<file path="src/rtl/hmmm_serial_loader.sv">
`timescale 1ns/1ps
// hmmm_serial_loader
// Receives framed program images over three asynchronous GPIO pins and writes
// each received word into Hmmm instruction memory through a ready/valid port.
//
// Frame layout, shifted MSB-first on rising pgrm_clk while pgrm_sel is high:
//   ADDR_W bits start address, COUNT_W bits word count L,
//   L x DATA_W bits data words, DATA_W bits XOR checksum of the data words.
//
// Ports:
//   clk, rst            system clock, synchronous active-high reset
//   pgrm_clk/sel/data   asynchronous serial pins (shift clock, frame select, data)
//   mem_we/mem_ready    write valid / ready handshake
//   mem_addr/mem_wdata  write address / data, held stable while mem_we && !mem_ready
//   loading             frame in progress, core held
//   done/err/err_code   sticky frame result (01 checksum, 10 abort, 11 overrun)
//   word_count          words accepted by memory in the current or last frame
module hmmm_serial_loader #(
    parameter int ADDR_W      = 8,
    parameter int DATA_W      = 16,
    parameter int COUNT_W     = 8,
    parameter int SYNC_STAGES = 2
) (
    input  logic               clk,
    input  logic               rst,
    input  logic               pgrm_clk,
    input  logic               pgrm_sel,
    input  logic               pgrm_data,
    output logic               mem_we,
    input  logic               mem_ready,
    output logic [ADDR_W-1:0]  mem_addr,
    output logic [DATA_W-1:0]  mem_wdata,
    output logic               loading,
    output logic               done,
    output logic               err,
    output logic [1:0]         err_code,
    output logic [COUNT_W-1:0] word_count
);

    // Shift register is sized for the widest field of the frame.
    localparam int SHIFT_W = (DATA_W >= ADDR_W) ?
                             ((DATA_W >= COUNT_W) ? DATA_W : COUNT_W) :
                             ((ADDR_W >= COUNT_W) ? ADDR_W : COUNT_W);
    localparam int BC_W = $clog2(SHIFT_W + 1);

    localparam logic [BC_W-1:0] ADDR_LAST = BC_W'(ADDR_W - 1);
    localparam logic [BC_W-1:0] LEN_LAST  = BC_W'(COUNT_W - 1);
    localparam logic [BC_W-1:0] DATA_LAST = BC_W'(DATA_W - 1);

    typedef enum logic [2:0] {
        IDLE = 3'd0,
        ADDR = 3'd1,
        LEN  = 3'd2,
        DATA = 3'd3,
        CSUM = 3'd4,
        DONE = 3'd5,
        ERR  = 3'd6
    } state_t;

    // ------------------------------------------------------------------
    // Pin synchronizers: index 0 = pgrm_clk, 1 = pgrm_sel, 2 = pgrm_data
    // ------------------------------------------------------------------
    logic [2:0]             pin_raw;
    logic [2:0]             pin_s;
    logic [SYNC_STAGES-1:0] sync_reg [3];

    assign pin_raw = {pgrm_data, pgrm_sel, pgrm_clk};

    generate
        for (genvar gi = 0; gi < 3; gi++) begin : g_sync
            always_ff @(posedge clk) begin
                if (rst) begin
                    sync_reg[gi] <= '0;
                end else begin
                    sync_reg[gi] <= {sync_reg[gi][SYNC_STAGES-2:0], pin_raw[gi]};
                end
            end
            assign pin_s[gi] = sync_reg[gi][SYNC_STAGES-1];
        end
    endgenerate

    logic sclk_prev_reg;
    logic sel_prev_reg;
    logic clk_rise;
    logic sel_rise;
    logic sel_fall;
    logic data_s;

    assign clk_rise = pin_s[0] & ~sclk_prev_reg;
    assign sel_rise = pin_s[1] & ~sel_prev_reg;
    assign sel_fall = ~pin_s[1] & sel_prev_reg;
    assign data_s   = pin_s[2];

    // ------------------------------------------------------------------
    // State and datapath registers
    // ------------------------------------------------------------------
    state_t               state_reg,      state_next;
    logic [SHIFT_W-2:0]   shift_reg,      shift_next;
    logic [BC_W-1:0]      bit_cnt_reg,    bit_cnt_next;
    logic [COUNT_W-1:0]   len_reg,        len_next;
    logic [COUNT_W-1:0]   rcvd_reg,       rcvd_next;
    logic [DATA_W-1:0]    csum_reg,       csum_next;
    logic [ADDR_W-1:0]    wr_addr_reg,    wr_addr_next;
    logic [DATA_W-1:0]    wdata_reg,      wdata_next;
    logic                 we_reg,         we_next;
    logic [COUNT_W-1:0]   word_count_reg, word_count_next;
    logic                 done_reg,       done_next;
    logic                 err_reg,        err_next;
    logic [1:0]           err_code_reg,   err_code_next;
    logic                 loading_reg,    loading_next;

    logic [SHIFT_W-1:0]   word_full;
    logic [COUNT_W-1:0]   rcvd_inc;
    logic                 accept;

    // Field value including the bit arriving this cycle.
    assign word_full = {shift_reg, data_s};
    assign rcvd_inc  = rcvd_reg + COUNT_W'(1);
    assign accept    = we_reg & mem_ready;

    always_ff @(posedge clk) begin
        if (rst) begin
            sclk_prev_reg  <= 1'b0;
            sel_prev_reg   <= 1'b0;
            state_reg      <= IDLE;
            shift_reg      <= '0;
            bit_cnt_reg    <= '0;
            len_reg        <= '0;
            rcvd_reg       <= '0;
            csum_reg       <= '0;
            wr_addr_reg    <= '0;
            wdata_reg      <= '0;
            we_reg         <= 1'b0;
            word_count_reg <= '0;
            done_reg       <= 1'b0;
            err_reg        <= 1'b0;
            err_code_reg   <= 2'b00;
            loading_reg    <= 1'b0;
        end else begin
            sclk_prev_reg  <= pin_s[0];
            sel_prev_reg   <= pin_s[1];
            state_reg      <= state_next;
            shift_reg      <= shift_next;
            bit_cnt_reg    <= bit_cnt_next;
            len_reg        <= len_next;
            rcvd_reg       <= rcvd_next;
            csum_reg       <= csum_next;
            wr_addr_reg    <= wr_addr_next;
            wdata_reg      <= wdata_next;
            we_reg         <= we_next;
            word_count_reg <= word_count_next;
            done_reg       <= done_next;
            err_reg        <= err_next;
            err_code_reg   <= err_code_next;
            loading_reg    <= loading_next;
        end
    end

    always_comb begin
        state_next      = state_reg;
        shift_next      = shift_reg;
        bit_cnt_next    = bit_cnt_reg;
        len_next        = len_reg;
        rcvd_next       = rcvd_reg;
        csum_next       = csum_reg;
        wr_addr_next    = wr_addr_reg;
        wdata_next      = wdata_reg;
        we_next         = we_reg;
        word_count_next = word_count_reg;
        done_next       = done_reg;
        err_next        = err_reg;
        err_code_next   = err_code_reg;
        loading_next    = loading_reg;

        // Memory handshake: the output register is the single holding slot.
        if (accept) begin
            we_next         = 1'b0;
            wr_addr_next    = wr_addr_reg + ADDR_W'(1);
            word_count_next = word_count_reg + COUNT_W'(1);
        end

        // Release the core once the frame has ended and nothing is in flight.
        if ((state_reg == DONE || state_reg == ERR) && !we_reg) begin
            loading_next = 1'b0;
        end

        if (sel_rise) begin
            state_next      = ADDR;
            bit_cnt_next    = '0;
            rcvd_next       = '0;
            csum_next       = '0;
            word_count_next = '0;
            done_next       = 1'b0;
            err_next        = 1'b0;
            err_code_next   = 2'b00;
            loading_next    = 1'b1;
        end else if (sel_fall) begin
            // A falling select takes priority over a coincident clock edge.
            case (state_reg)
                ADDR, LEN, DATA, CSUM: begin
                    state_next    = ERR;
                    err_next      = 1'b1;
                    err_code_next = 2'b10;
                end
                DONE, ERR: state_next = IDLE;
                default: ;
            endcase
        end else if (clk_rise) begin
            case (state_reg)
                ADDR: begin
                    shift_next   = word_full[SHIFT_W-2:0];
                    bit_cnt_next = bit_cnt_reg + BC_W'(1);
                    if (bit_cnt_reg == ADDR_LAST) begin
                        bit_cnt_next = '0;
                        wr_addr_next = word_full[ADDR_W-1:0];
                        state_next   = LEN;
                    end
                end
                LEN: begin
                    shift_next   = word_full[SHIFT_W-2:0];
                    bit_cnt_next = bit_cnt_reg + BC_W'(1);
                    if (bit_cnt_reg == LEN_LAST) begin
                        bit_cnt_next = '0;
                        len_next     = word_full[COUNT_W-1:0];
                        state_next   = (word_full[COUNT_W-1:0] == '0) ? CSUM : DATA;
                    end
                end
                DATA: begin
                    shift_next   = word_full[SHIFT_W-2:0];
                    bit_cnt_next = bit_cnt_reg + BC_W'(1);
                    if (bit_cnt_reg == DATA_LAST) begin
                        bit_cnt_next = '0;
                        if (we_reg && !mem_ready) begin
                            // Slot still occupied: keep the pending write, drop this word.
                            state_next    = ERR;
                            err_next      = 1'b1;
                            err_code_next = 2'b11;
                        end else begin
                            we_next    = 1'b1;
                            wdata_next = word_full[DATA_W-1:0];
                            csum_next  = csum_reg ^ word_full[DATA_W-1:0];
                            rcvd_next  = rcvd_inc;
                            if (rcvd_inc == len_reg) begin
                                state_next = CSUM;
                            end
                        end
                    end
                end
                CSUM: begin
                    shift_next   = word_full[SHIFT_W-2:0];
                    bit_cnt_next = bit_cnt_reg + BC_W'(1);
                    if (bit_cnt_reg == DATA_LAST) begin
                        bit_cnt_next = '0;
                        if (word_full[DATA_W-1:0] == csum_reg) begin
                            state_next = DONE;
                            done_next  = 1'b1;
                        end else begin
                            state_next    = ERR;
                            err_next      = 1'b1;
                            err_code_next = 2'b01;
                        end
                    end
                end
                default: ;
            endcase
        end
    end

    assign mem_we     = we_reg;
    assign mem_addr   = wr_addr_reg;
    assign mem_wdata  = wdata_reg;
    assign loading    = loading_reg;
    assign done       = done_reg;
    assign err        = err_reg;
    assign err_code   = err_code_reg;
    assign word_count = word_count_reg;

endmodule

</file>
<file path="config.mk">
export PLATFORM = asap7
export DESIGN_NAME = hmmm_serial_loader
export DESIGN_NICKNAME = d
export VERILOG_FILES = /design/src/rtl/hmmm_serial_loader.sv
export SDC_FILE = /design/constraint.sdc
export NUM_CORES = 1
export LEC_CHECK = 0
export ABC_CLOCK_PERIOD_IN_PS = 400
export BUFFER_PORTS_ARGS = -buffer_cell BUFx2_ASAP7_75t_R
export CAP_MARGIN = 30
export CORE_AREA = 3 3 17.5 20.6
export CORNER = TC
export CTS_BUF_LIST = BUFx2_ASAP7_75t_R BUFx4_ASAP7_75t_R BUFx8_ASAP7_75t_R
export CTS_CLUSTER_DIAMETER = 8
export DETAILED_ROUTE_END_ITERATION = 10
export DIE_AREA = 0 0 20.5 23.6
export SLEW_MARGIN = 30
export SYNTH_ARGS = -nofsm -noshare
export SYNTH_HDL_FRONTEND = slang
export SYNTH_SLANG_ARGS = --single-unit
export TNS_END_PERCENT = 30
</file>
<file path="constraint.sdc">
# times in ps, capacitances in fF
create_clock -name clk -period 400 [get_ports clk]
set_input_delay 40 -clock clk [delete_from_list [all_inputs] [get_ports clk]]
set_output_delay 40 -clock clk [all_outputs]
set_load 1 [all_outputs]
</file>
==> key figures, run 1 <==
Setup path
  – FF-to-FF path depth: 7
  – Reg-to-reg endpoint: csum_reg[2]
  – CP Launch Type: flop
  – Worst Path Required: 455 ps
  – Crit path max fanout: 32
  – Worst EP arrival: 403 ps
  – WS Path Type: reg2reg
  – Worst flop-to-flop path startpoint: state_reg[0]
  – Crit end category: flop
  – FF-to-FF setup slack: 51 ps

Power
  – Peak VDD IR: 2620 uV
  – Leak: 81.0 nW
  – P per Cell Area: 5930 nW/um^2

GRT
  – Gr usage total: 0.0351
  – First-pass GRT wire length: 2220 um
  – Vias in the first global route: 4407
  – Largest net degree at the start of global routing: 53
  – Remaining Overflow, GRT: 0

Timing
  – Final Cycle Share: 0.871
  – Post-route setup slack: 51.5 ps
  – Post-layout min period: 349 ps
  – Fmax: 2.87 GHz
  – RSZ-0062 raised after global routing: no
  – Final Setup Violations: 0
  – Pins over their slew limit: 0
  – Setup TNS Final: 0 ps
  – Max-slew headroom: 0.457
  – Worst-Margin Slew: 174 ps
  – Clock skew: 5.50 ps
  – Hold Violations, Final: 0

Finish
  – Area grow syn2layout: 9.21%
  – N_diodes: 0
  – Final Net Count: 612
  – Post-layout util: 0.324
  – Share of cells above drive strength 1: 0.331

Logic synthesis
  – Yosys warnings: 1
  – Post-synthesis sequential area ratio: 0.397
  – Cell variety after synth: 35
  – Synth async-reset ratio: 0
  – Commonest register cell after synthesis: DFFHQNx1
  – Post-Syn Instances: 578
  – Mapped Area: 74.2 sq um
  – Syn Area/Cell: 0.128 sq um
  – Flop and latch count out of synthesis: 101
  – Syn_nets: 584

Clock tree
  – Sink Count: 101
  – Htree depth: 3
  – Clock latency on the worst-skew pair: 68 ps
  – Clk slew on worst S/H paths: 30 ps
  – CTS tree: built
  – Root Driver: BUFx4
  – Setup bufs post-CTS: 0
  – Number of CTS-inserted buffers: 9
  – Max clock buf depth: 2

Place
  – RD Place Congestion: 0.557
  – Place WS: 54.5 ps
  – Hpwl dp: 1040 um
  – PortBufs: 43

Floorplan
  – Site Rows: 64
  – Die area: 484 sq um
  – I/O Pins: 44
  – Die X: 20.5 um
  – Die Y: 23.6 um
  – Initial Util: 0.297
  – Core Box Area: 250 sq um

Route
  – Drc violations: 0
  – Pre-Repair DR Iteration Count: 4
  – DR vias: 4844
  – Routed WL per cell: 1.93 um
  – Via/cell ratio: 6.55
  – Iter 0 DRT Violations: 133
  – WL final: 1430 um
  – Routed Antenna Nets: 0

Min path
  – Hold Path Depth: 3
  – Hold Crit Endpoint: sync_reg[0][0]
  – Worst hold start: pgrm_clk
  – Hold Path Class: in2reg

Status
  – Status: complete, no violations

Job
  – Max-cap violation count: 0
## area by class of cell
class / instances / area, sq um
inverters: 72 / 3.15
repair buffers: 58 / 4.49
well taps: 128 / 3.73
clock buffers: 11 / 1.27
flip-flops and latches: 101 / 29.5
clock inverters: 5 / 0.598
fillers: 1117 / 169
multi-input cells: 364 / 38.4
## metrics by stage
stage | cell area (sq um) | std cells | total power [mW] | hold slack [ps]
detailed placement | 78.8 | 718 | 0.326 | 49.7
global placement | 78.8 | 718 | 0.326 | 49.2
finish | 81.1 | 739 | 0.480 | 4.80
global route | 81.1 | 739 | 0.492 | 0.437
CTS | 81.0 | 738 | 0.483 | 2.01
floorplan | 74.2 | 578 | 0.324 | 46.0
## kinds of logic after synthesis
| family | synth area share |
|---|---|
| AND/OR/NAND/NOR | 0.263 |
| buffers and inverters | 0.0862 |
| AO/OA/AOI/OAI | 0.176 |
| flip-flops | 0.397 |
| XOR/XNOR | 0.0778 |
## per-layer routing
layer  global-route usage  routed length, um  vias to the layer above
M1                      -                  -                     1989
M2                 0.0765                580                     2639
M3                 0.0680                687                      175
M4                 0.0175                117                       41
M5                0.00886                 42                        0
M6                      0                  0                        0
M7                      0                  0                        -
## critical path, stage by stage, from the launching register on
cell	delay (ps)
DFFHQNx1	70
INVx1	34
NAND2x1	33
NOR3x1	36
NAND2x1	56
BUFx6f	46
OR3x1	26
AND3x1	24
## layout by cell type (no fill, tap or decap), drive strengths merged, types with 2 or more instances in the layout
cell type / n
AOI21: 4
OR4: 7
AO221: 2
OR5: 3
NOR2: 13
AO21: 17
INV: 76
AND3: 51
XOR2: 5
OR3: 36
AND5: 3
AND2: 20
XNOR2: 31
AO211: 2
AND4: 7
BUF: 69
OA21: 13
OR2: 9
AOI211: 2
OAI21: 23
NAND2: 64
OA211: 44
DFFHQN: 101
NOR3: 2
## worst max-delay path by stage
stage / start / slack (ps) / cells after the start / to
floorplan: sync_reg[1][1] / 67 / 9 / rcvd_reg[5]
global placement: rcvd_reg[0] / 58 / 7 / state_reg[1]
detailed placement: rcvd_reg[0] / 55 / 7 / state_reg[1]
CTS: rcvd_reg[4] / 54 / 7 / state_reg[0]
global route: state_reg[0] / 36 / 7 / csum_reg[0]
finish: state_reg[0] / 51 / 7 / csum_reg[2]
## Yosys cell counts (all sizes together) (3+ instances only)
cell,instances,area (sq um)
OA211,44,5.13
AO21,17,1.50
NOR2,13,1.14
AND4,7,0.714
INV,72,3.15
BUF,41,3.25
OR3,36,3.15
NAND2,64,5.60
OA21,13,1.33
AOI21,4,0.467
OR5,3,0.350
OR4,7,0.729
AND5,3,0.350
DFFHQN,101,29.5
OR2,9,0.787
OAI21,23,2.68
XOR2,5,0.802
AND3,51,4.46
AND2,20,1.75
XNOR2,31,4.97
## power breakdown
part | total (mW) | switching (mW) | internal [mW]
Sequential | 0.299 | 0.00133 | 0.298
Clock | 0.167 | 0.104 | 0.0629
Combinational | 0.0145 | 0.00940 | 0.00505
## repair_timing
item / 4_1_cts / 5_1_grt
hold endpoints to repair: 9 / 1
hold buffers: 4 / 1
resized for setup: 0 / 0
Note: power is estimated with default switching activity, not from simulation.
==> inputs of run 2 (changes only) <==
- PLACE_DENSITY_LB_ADDON: default -> 0.05
==> run 2 against run 1 <==
  * Sequential power about the same
  * Clock power about the same
  * Non-clock buffer count is 12 higher
  * Clock skew down 0.11 ps
  * Critical path depth unchanged
  * Global-route usage grew 0.72 points
  * Sequential share of layout area is 0.45 points lower
  * Final cell count grew 1.6%
  * Register-to-register slack lost 4 ps
  * Combinational power rose by 9.7%
==> key figures, run 2 (same netlist as run 1, synthesis figures left out) <==
Timing
  – Clock skew: 5.39 ps
  – Fin Hold WS: 9.15 ps
  – Setup TNS Final: 0 ps
  – Worst-Margin Slew: 181 ps
  – Fmax: 2.83 GHz
  – Hold Violations, Final: 0
  – Post-layout min period: 353 ps
  – Final Setup Violations: 0
  – Max-slew headroom: 0.434
  – Pins over their slew limit: 0
  – Final Cycle Share: 0.882
  – RSZ-0062 raised after global routing: no

Route
  – Routed WL per cell: 2.27 um
  – Via/cell ratio: 6.49
  – DR WL M3: 882 um
  – Iter 0 DRT Violations: 115
  – WL M2: 675 um
  – Pre-Repair DR Iteration Count: 3
  – WL final: 1710 um
  – Drc violations: 0
  – M4 wire len: 78 um
  – Routed Antenna Nets: 0
  – DR vias: 4874

Place
  – Area post-placement: 79.7 sq um
  – Hpwl dp: 1250 um
  – RD Place Congestion: 0.547
  – Inst Count DP: 728
  – PortBufs: 43

GRT
  – Vias in the first global route: 4646
  – Gr usage total: 0.0424
  – First-pass GRT wire length: 2560 um
  – Largest net degree at the start of global routing: 53
  – Remaining Overflow, GRT: 0

Status
  – Status: complete, no violations

Setup path
  – Worst EP arrival: 409 ps
  – WS Path Type: reg2reg
  – Crit end category: flop
  – Crit path max fanout: 9
  – Worst Path Required: 456 ps
  – CP Launch Type: flop

Floorplan
  – I/O Pins: 44
  – Die area: 484 sq um
  – Initial Util: 0.297
  – Core Box Area: 250 sq um
  – Site Rows: 64
  – Die Y: 23.6 um
  – Die X: 20.5 um

Finish
  – Final Cell Area: 82.1 sq um
  – N_diodes: 0
  – Register area: 29.5 sq um
  – Area occupied by multi-input gates: 38.4 sq um
  – Area grow syn2layout: 10.6%
  – Most common cell after layout, fill and taps aside: DFFHQNx1
  – Fill cell total of the finished layout: 1230
  – Final Net Count: 624
  – Non-filler cells, final: 751
  – Most frequent cells in the layout: DFFHQNx1 (101), INVx1 (72), NAND2x1 (64)
  – Share of cells above drive strength 1: 0.343

Power
  – Total power: 485 uW
  – Leak: 83.2 nW
  – P per Cell Area: 5900 nW/um^2
  – Peak VDD IR: 1560 uV

Min path
  – Hold Path Class: in2reg

Clock tree
  – CTS tree: built
  – Root Driver: BUFx4
  – Clk slew on worst S/H paths: 33 ps
  – Clock latency on the worst-skew pair: 70 ps
  – Max clock buf depth: 2
  – Resized Gates After CTS: 0
  – Sink Count: 101
  – Htree depth: 3
  – Number of CTS-inserted buffers: 9

Job
  – Max-cap violation count: 0
## run 2: cell count changes in the layout (fill, tap and decap cells not counted)
| cell | before | now |
|---|---|---|
| BUFx3 | 8 | 18 |
| INVx2 | 3 | 0 |
| INVx5 | 1 | 0 |
| INVx4 | 0 | 2 |
| INVx6 | 0 | 1 |
| BUFx2 | 48 | 50 |
| BUFx8 | 2 | 1 |
| INVx3 | 0 | 2 |
## run 2: critical path, stage by stage (launching register included)
cell and delay, ps:
DFFHQNx1 75, OR5x1 78, OR3x1 39, AO221x1 36, AOI211x1 19, OA222x2 44
OA211x2 29, OA21x2 20
## run 2: routing by layer
| metal | global-route usage | up-vias | share of wire |
|---|---|---|---|
| M1 | - | 2013 | - |
| M6 | 0 | 0 | 0 |
| M4 | 0.0139 | 43 | 0.046 |
| M5 | 0.0146 | 0 | 0.041 |
| M2 | 0.0845 | 2686 | 0.40 |
| M3 | 0.0911 | 132 | 0.52 |
| M7 | 0 | - | 0 |
## run 2: stage by stage
step                      utilization  setup WS, ps
after global routing            0.328          36.0
after floorplan                     -          67.0
after detailed placement        0.319          47.9
final                           0.328          47.2
after CTS                       0.328          46.0
after global placement          0.319          52.7
## run 2: layout make-up
type,count,share of cell area
timing repair buffer,70,0.0672
sequential,101,0.359
multi-input combinational,364,0.468
tap,128,0.0455
clock buffer,10,0.0133
inverter,72,0.0384
clock inverter,6,0.00924
## run 2: final timing paths
check                 startpoint              to  slack, ps  depth (start not counted)
setup reg to reg     rcvd_reg[1]    state_reg[1]         47                          7
setup / recovery     rcvd_reg[1]    state_reg[1]         47                          7
hold reg to reg   sync_reg[2][0]  sync_reg[2][1]         47                          1
hold / removal               rst         loading          9                          3
## run 2: report_power, final
group / switching (mW) / leakage [nW] / internal [mW]
sequential: 0.00105 / 22.1 / 0.297
combinational: 0.0103 / 59.1 / 0.00550
clock: 0.113 / 1.97 / 0.0575
total: 0.124 / 83.2 / 0.360
## run 2: timing repair
action	in CTS	in global routing
setup buffers	0	0
hold buffers	7	0
hold endpoints to repair	9	0
==> inputs of run 3 (changes only) <==
- CORE_AREA: 3 3 17.5 20.6 -> 3 3 18.1 19.8
- DIE_AREA: 0 0 20.5 23.6 -> 0 0 21.1 22.8
- SLEW_MARGIN: 30 -> 20
==> run 3 against run 2 <==
  * Flip-flop and latch count unchanged
  * Power down 0.84%
  * Fmax up 0.53%
==> key figures, run 3 (same netlist as run 1, synthesis figures left out) <==
Status
  – Status: complete, no violations

Timing
  – Clock skew: 6.30 ps
  – Setup TNS Final: 0 ps
  – Final Setup Violations: 0
  – Worst-Margin Slew: 168 ps
  – Post-route setup slack: 49.1 ps
  – Max-slew headroom: 0.474
  – Hold Violations, Final: 0
  – Post-layout min period: 351 ps
  – Pins over their slew limit: 0
  – RSZ-0062 raised after global routing: no
  – Fmax: 2.85 GHz
  – Final Cycle Share: 0.877

Finish
  – N_diodes: 0
  – Most common cell after layout, fill and taps aside: DFFHQNx1
  – Fill cell total of the finished layout: 1219
  – Register area: 29.5 sq um
  – Share of cells above drive strength 1: 0.338
  – Area grow syn2layout: 9.96%
  – Area occupied by multi-input gates: 38.4 sq um
  – Post-layout util: 0.329
  – Final Net Count: 619
  – Most frequent cells in the layout: DFFHQNx1 (101), INVx1 (72), NAND2x1 (64)

Power
  – P per Cell Area: 5890 nW/um^2
  – Leak: 82.1 nW
  – Peak VDD IR: 2010 uV

Floorplan
  – Site Rows: 61
  – Die X: 21.1 um
  – Initial Util: 0.299
  – Die Y: 22.8 um
  – Core Box Area: 248 sq um
  – I/O Pins: 44
  – Die area: 481 sq um

Setup path
  – Worst Path Required: 456 ps
  – CP Launch Type: flop
  – Worst EP arrival: 407 ps
  – WS Path Type: reg2reg
  – Crit end category: flop
  – Crit path max fanout: 9

Clock tree
  – Htree depth: 3
  – Clk slew on worst S/H paths: 32 ps
  – Resized Gates After CTS: 0
  – Setup bufs post-CTS: 0
  – Max clock buf depth: 2
  – Number of CTS-inserted buffers: 9
  – Clock latency on the worst-skew pair: 70 ps
  – Root Driver: BUFx4
  – Sink Count: 101
  – CTS tree: built

GRT
  – Gr usage total: 0.0411
  – Remaining Overflow, GRT: 0
  – Vias in the first global route: 4666
  – First-pass GRT wire length: 2540 um
  – Largest net degree at the start of global routing: 53

Route
  – WL final: 1670 um
  – DR WL M3: 877 um
  – Iter 0 DRT Violations: 85
  – Routed Antenna Nets: 0
  – DR vias: 4872
  – Routed WL per cell: 2.26 um
  – Via/cell ratio: 6.58
  – WL M2: 686 um
  – Pre-Repair DR Iteration Count: 2
  – M4 wire len: 59 um
  – Drc violations: 0

Job
  – Max-cap violation count: 0

Place
  – PortBufs: 43
  – Place WS: 50.3 ps
  – Hpwl dp: 1230 um
  – RD Place Congestion: 0.535

Min path
  – Hold Path Class: in2reg
==> run 3: routing by layer <==
layer	up-vias	global-route usage
M7	-	0
M2	2707	0.0843
M6	0	0
M4	41	0.0102
M5	2	0.0128
M1	2003	-
M3	119	0.0903
==> run 3: metrics by stage <==
stage	instance area (sq um)	hold slack (ps)	instances	power, mW
after global placement	79.1	49.3	717	0.327
final	81.6	9.41	740	0.481
after global routing	81.6	5.11	740	0.495
after floorplan	74.2	46.0	578	0.324
after CTS	81.6	7.42	740	0.485
after detailed placement	79.1	49.4	717	0.327
==> run 3: layout make-up <==
class	count	share of cell area
Clock buffer	9	0.0113
Multi-Input combinational cell	364	0.470
Sequential cell	101	0.361
Clock inverter	7	0.0134
Inverter	72	0.0386
Tap cell	122	0.0436
Timing Repair Buffer	65	0.0622
==> run 3: path summary, 6_finish.rpt <==
kind,start,endpoint,slack [ps],depth (start not counted)
hold reg to reg,sync_reg[1][0],sync_reg[1][1],48,1
setup / recovery,rcvd_reg[4],state_reg[1],49,7
hold / removal,mem_ready,word_count[0],9,3
setup reg to reg,rcvd_reg[4],state_reg[1],49,7
==> run 3: timing repair <==
item                                    CTS  global route
hold buffers                              7             0
endpoints found under the setup margin    0             0
hold endpoints to repair                  9             0
==> run 3: report_power, final <==
group,total (mW),leakage [nW],internal [mW],switching (mW)
clock,0.167,1.90,0.0513,0.115
combinational,0.0152,58.1,0.00533,0.00977
sequential,0.299,22.1,0.297,0.00134
==> run 3: worst max-delay path, cell delays in order (launching register included) <==
cell	delay [ps]
DFFHQNx1	70
OR5x1	80
OR3x1	39
AO221x1	36
AOI211x1	19
OA222x2	43
OA211x2	29
OA21x2	20
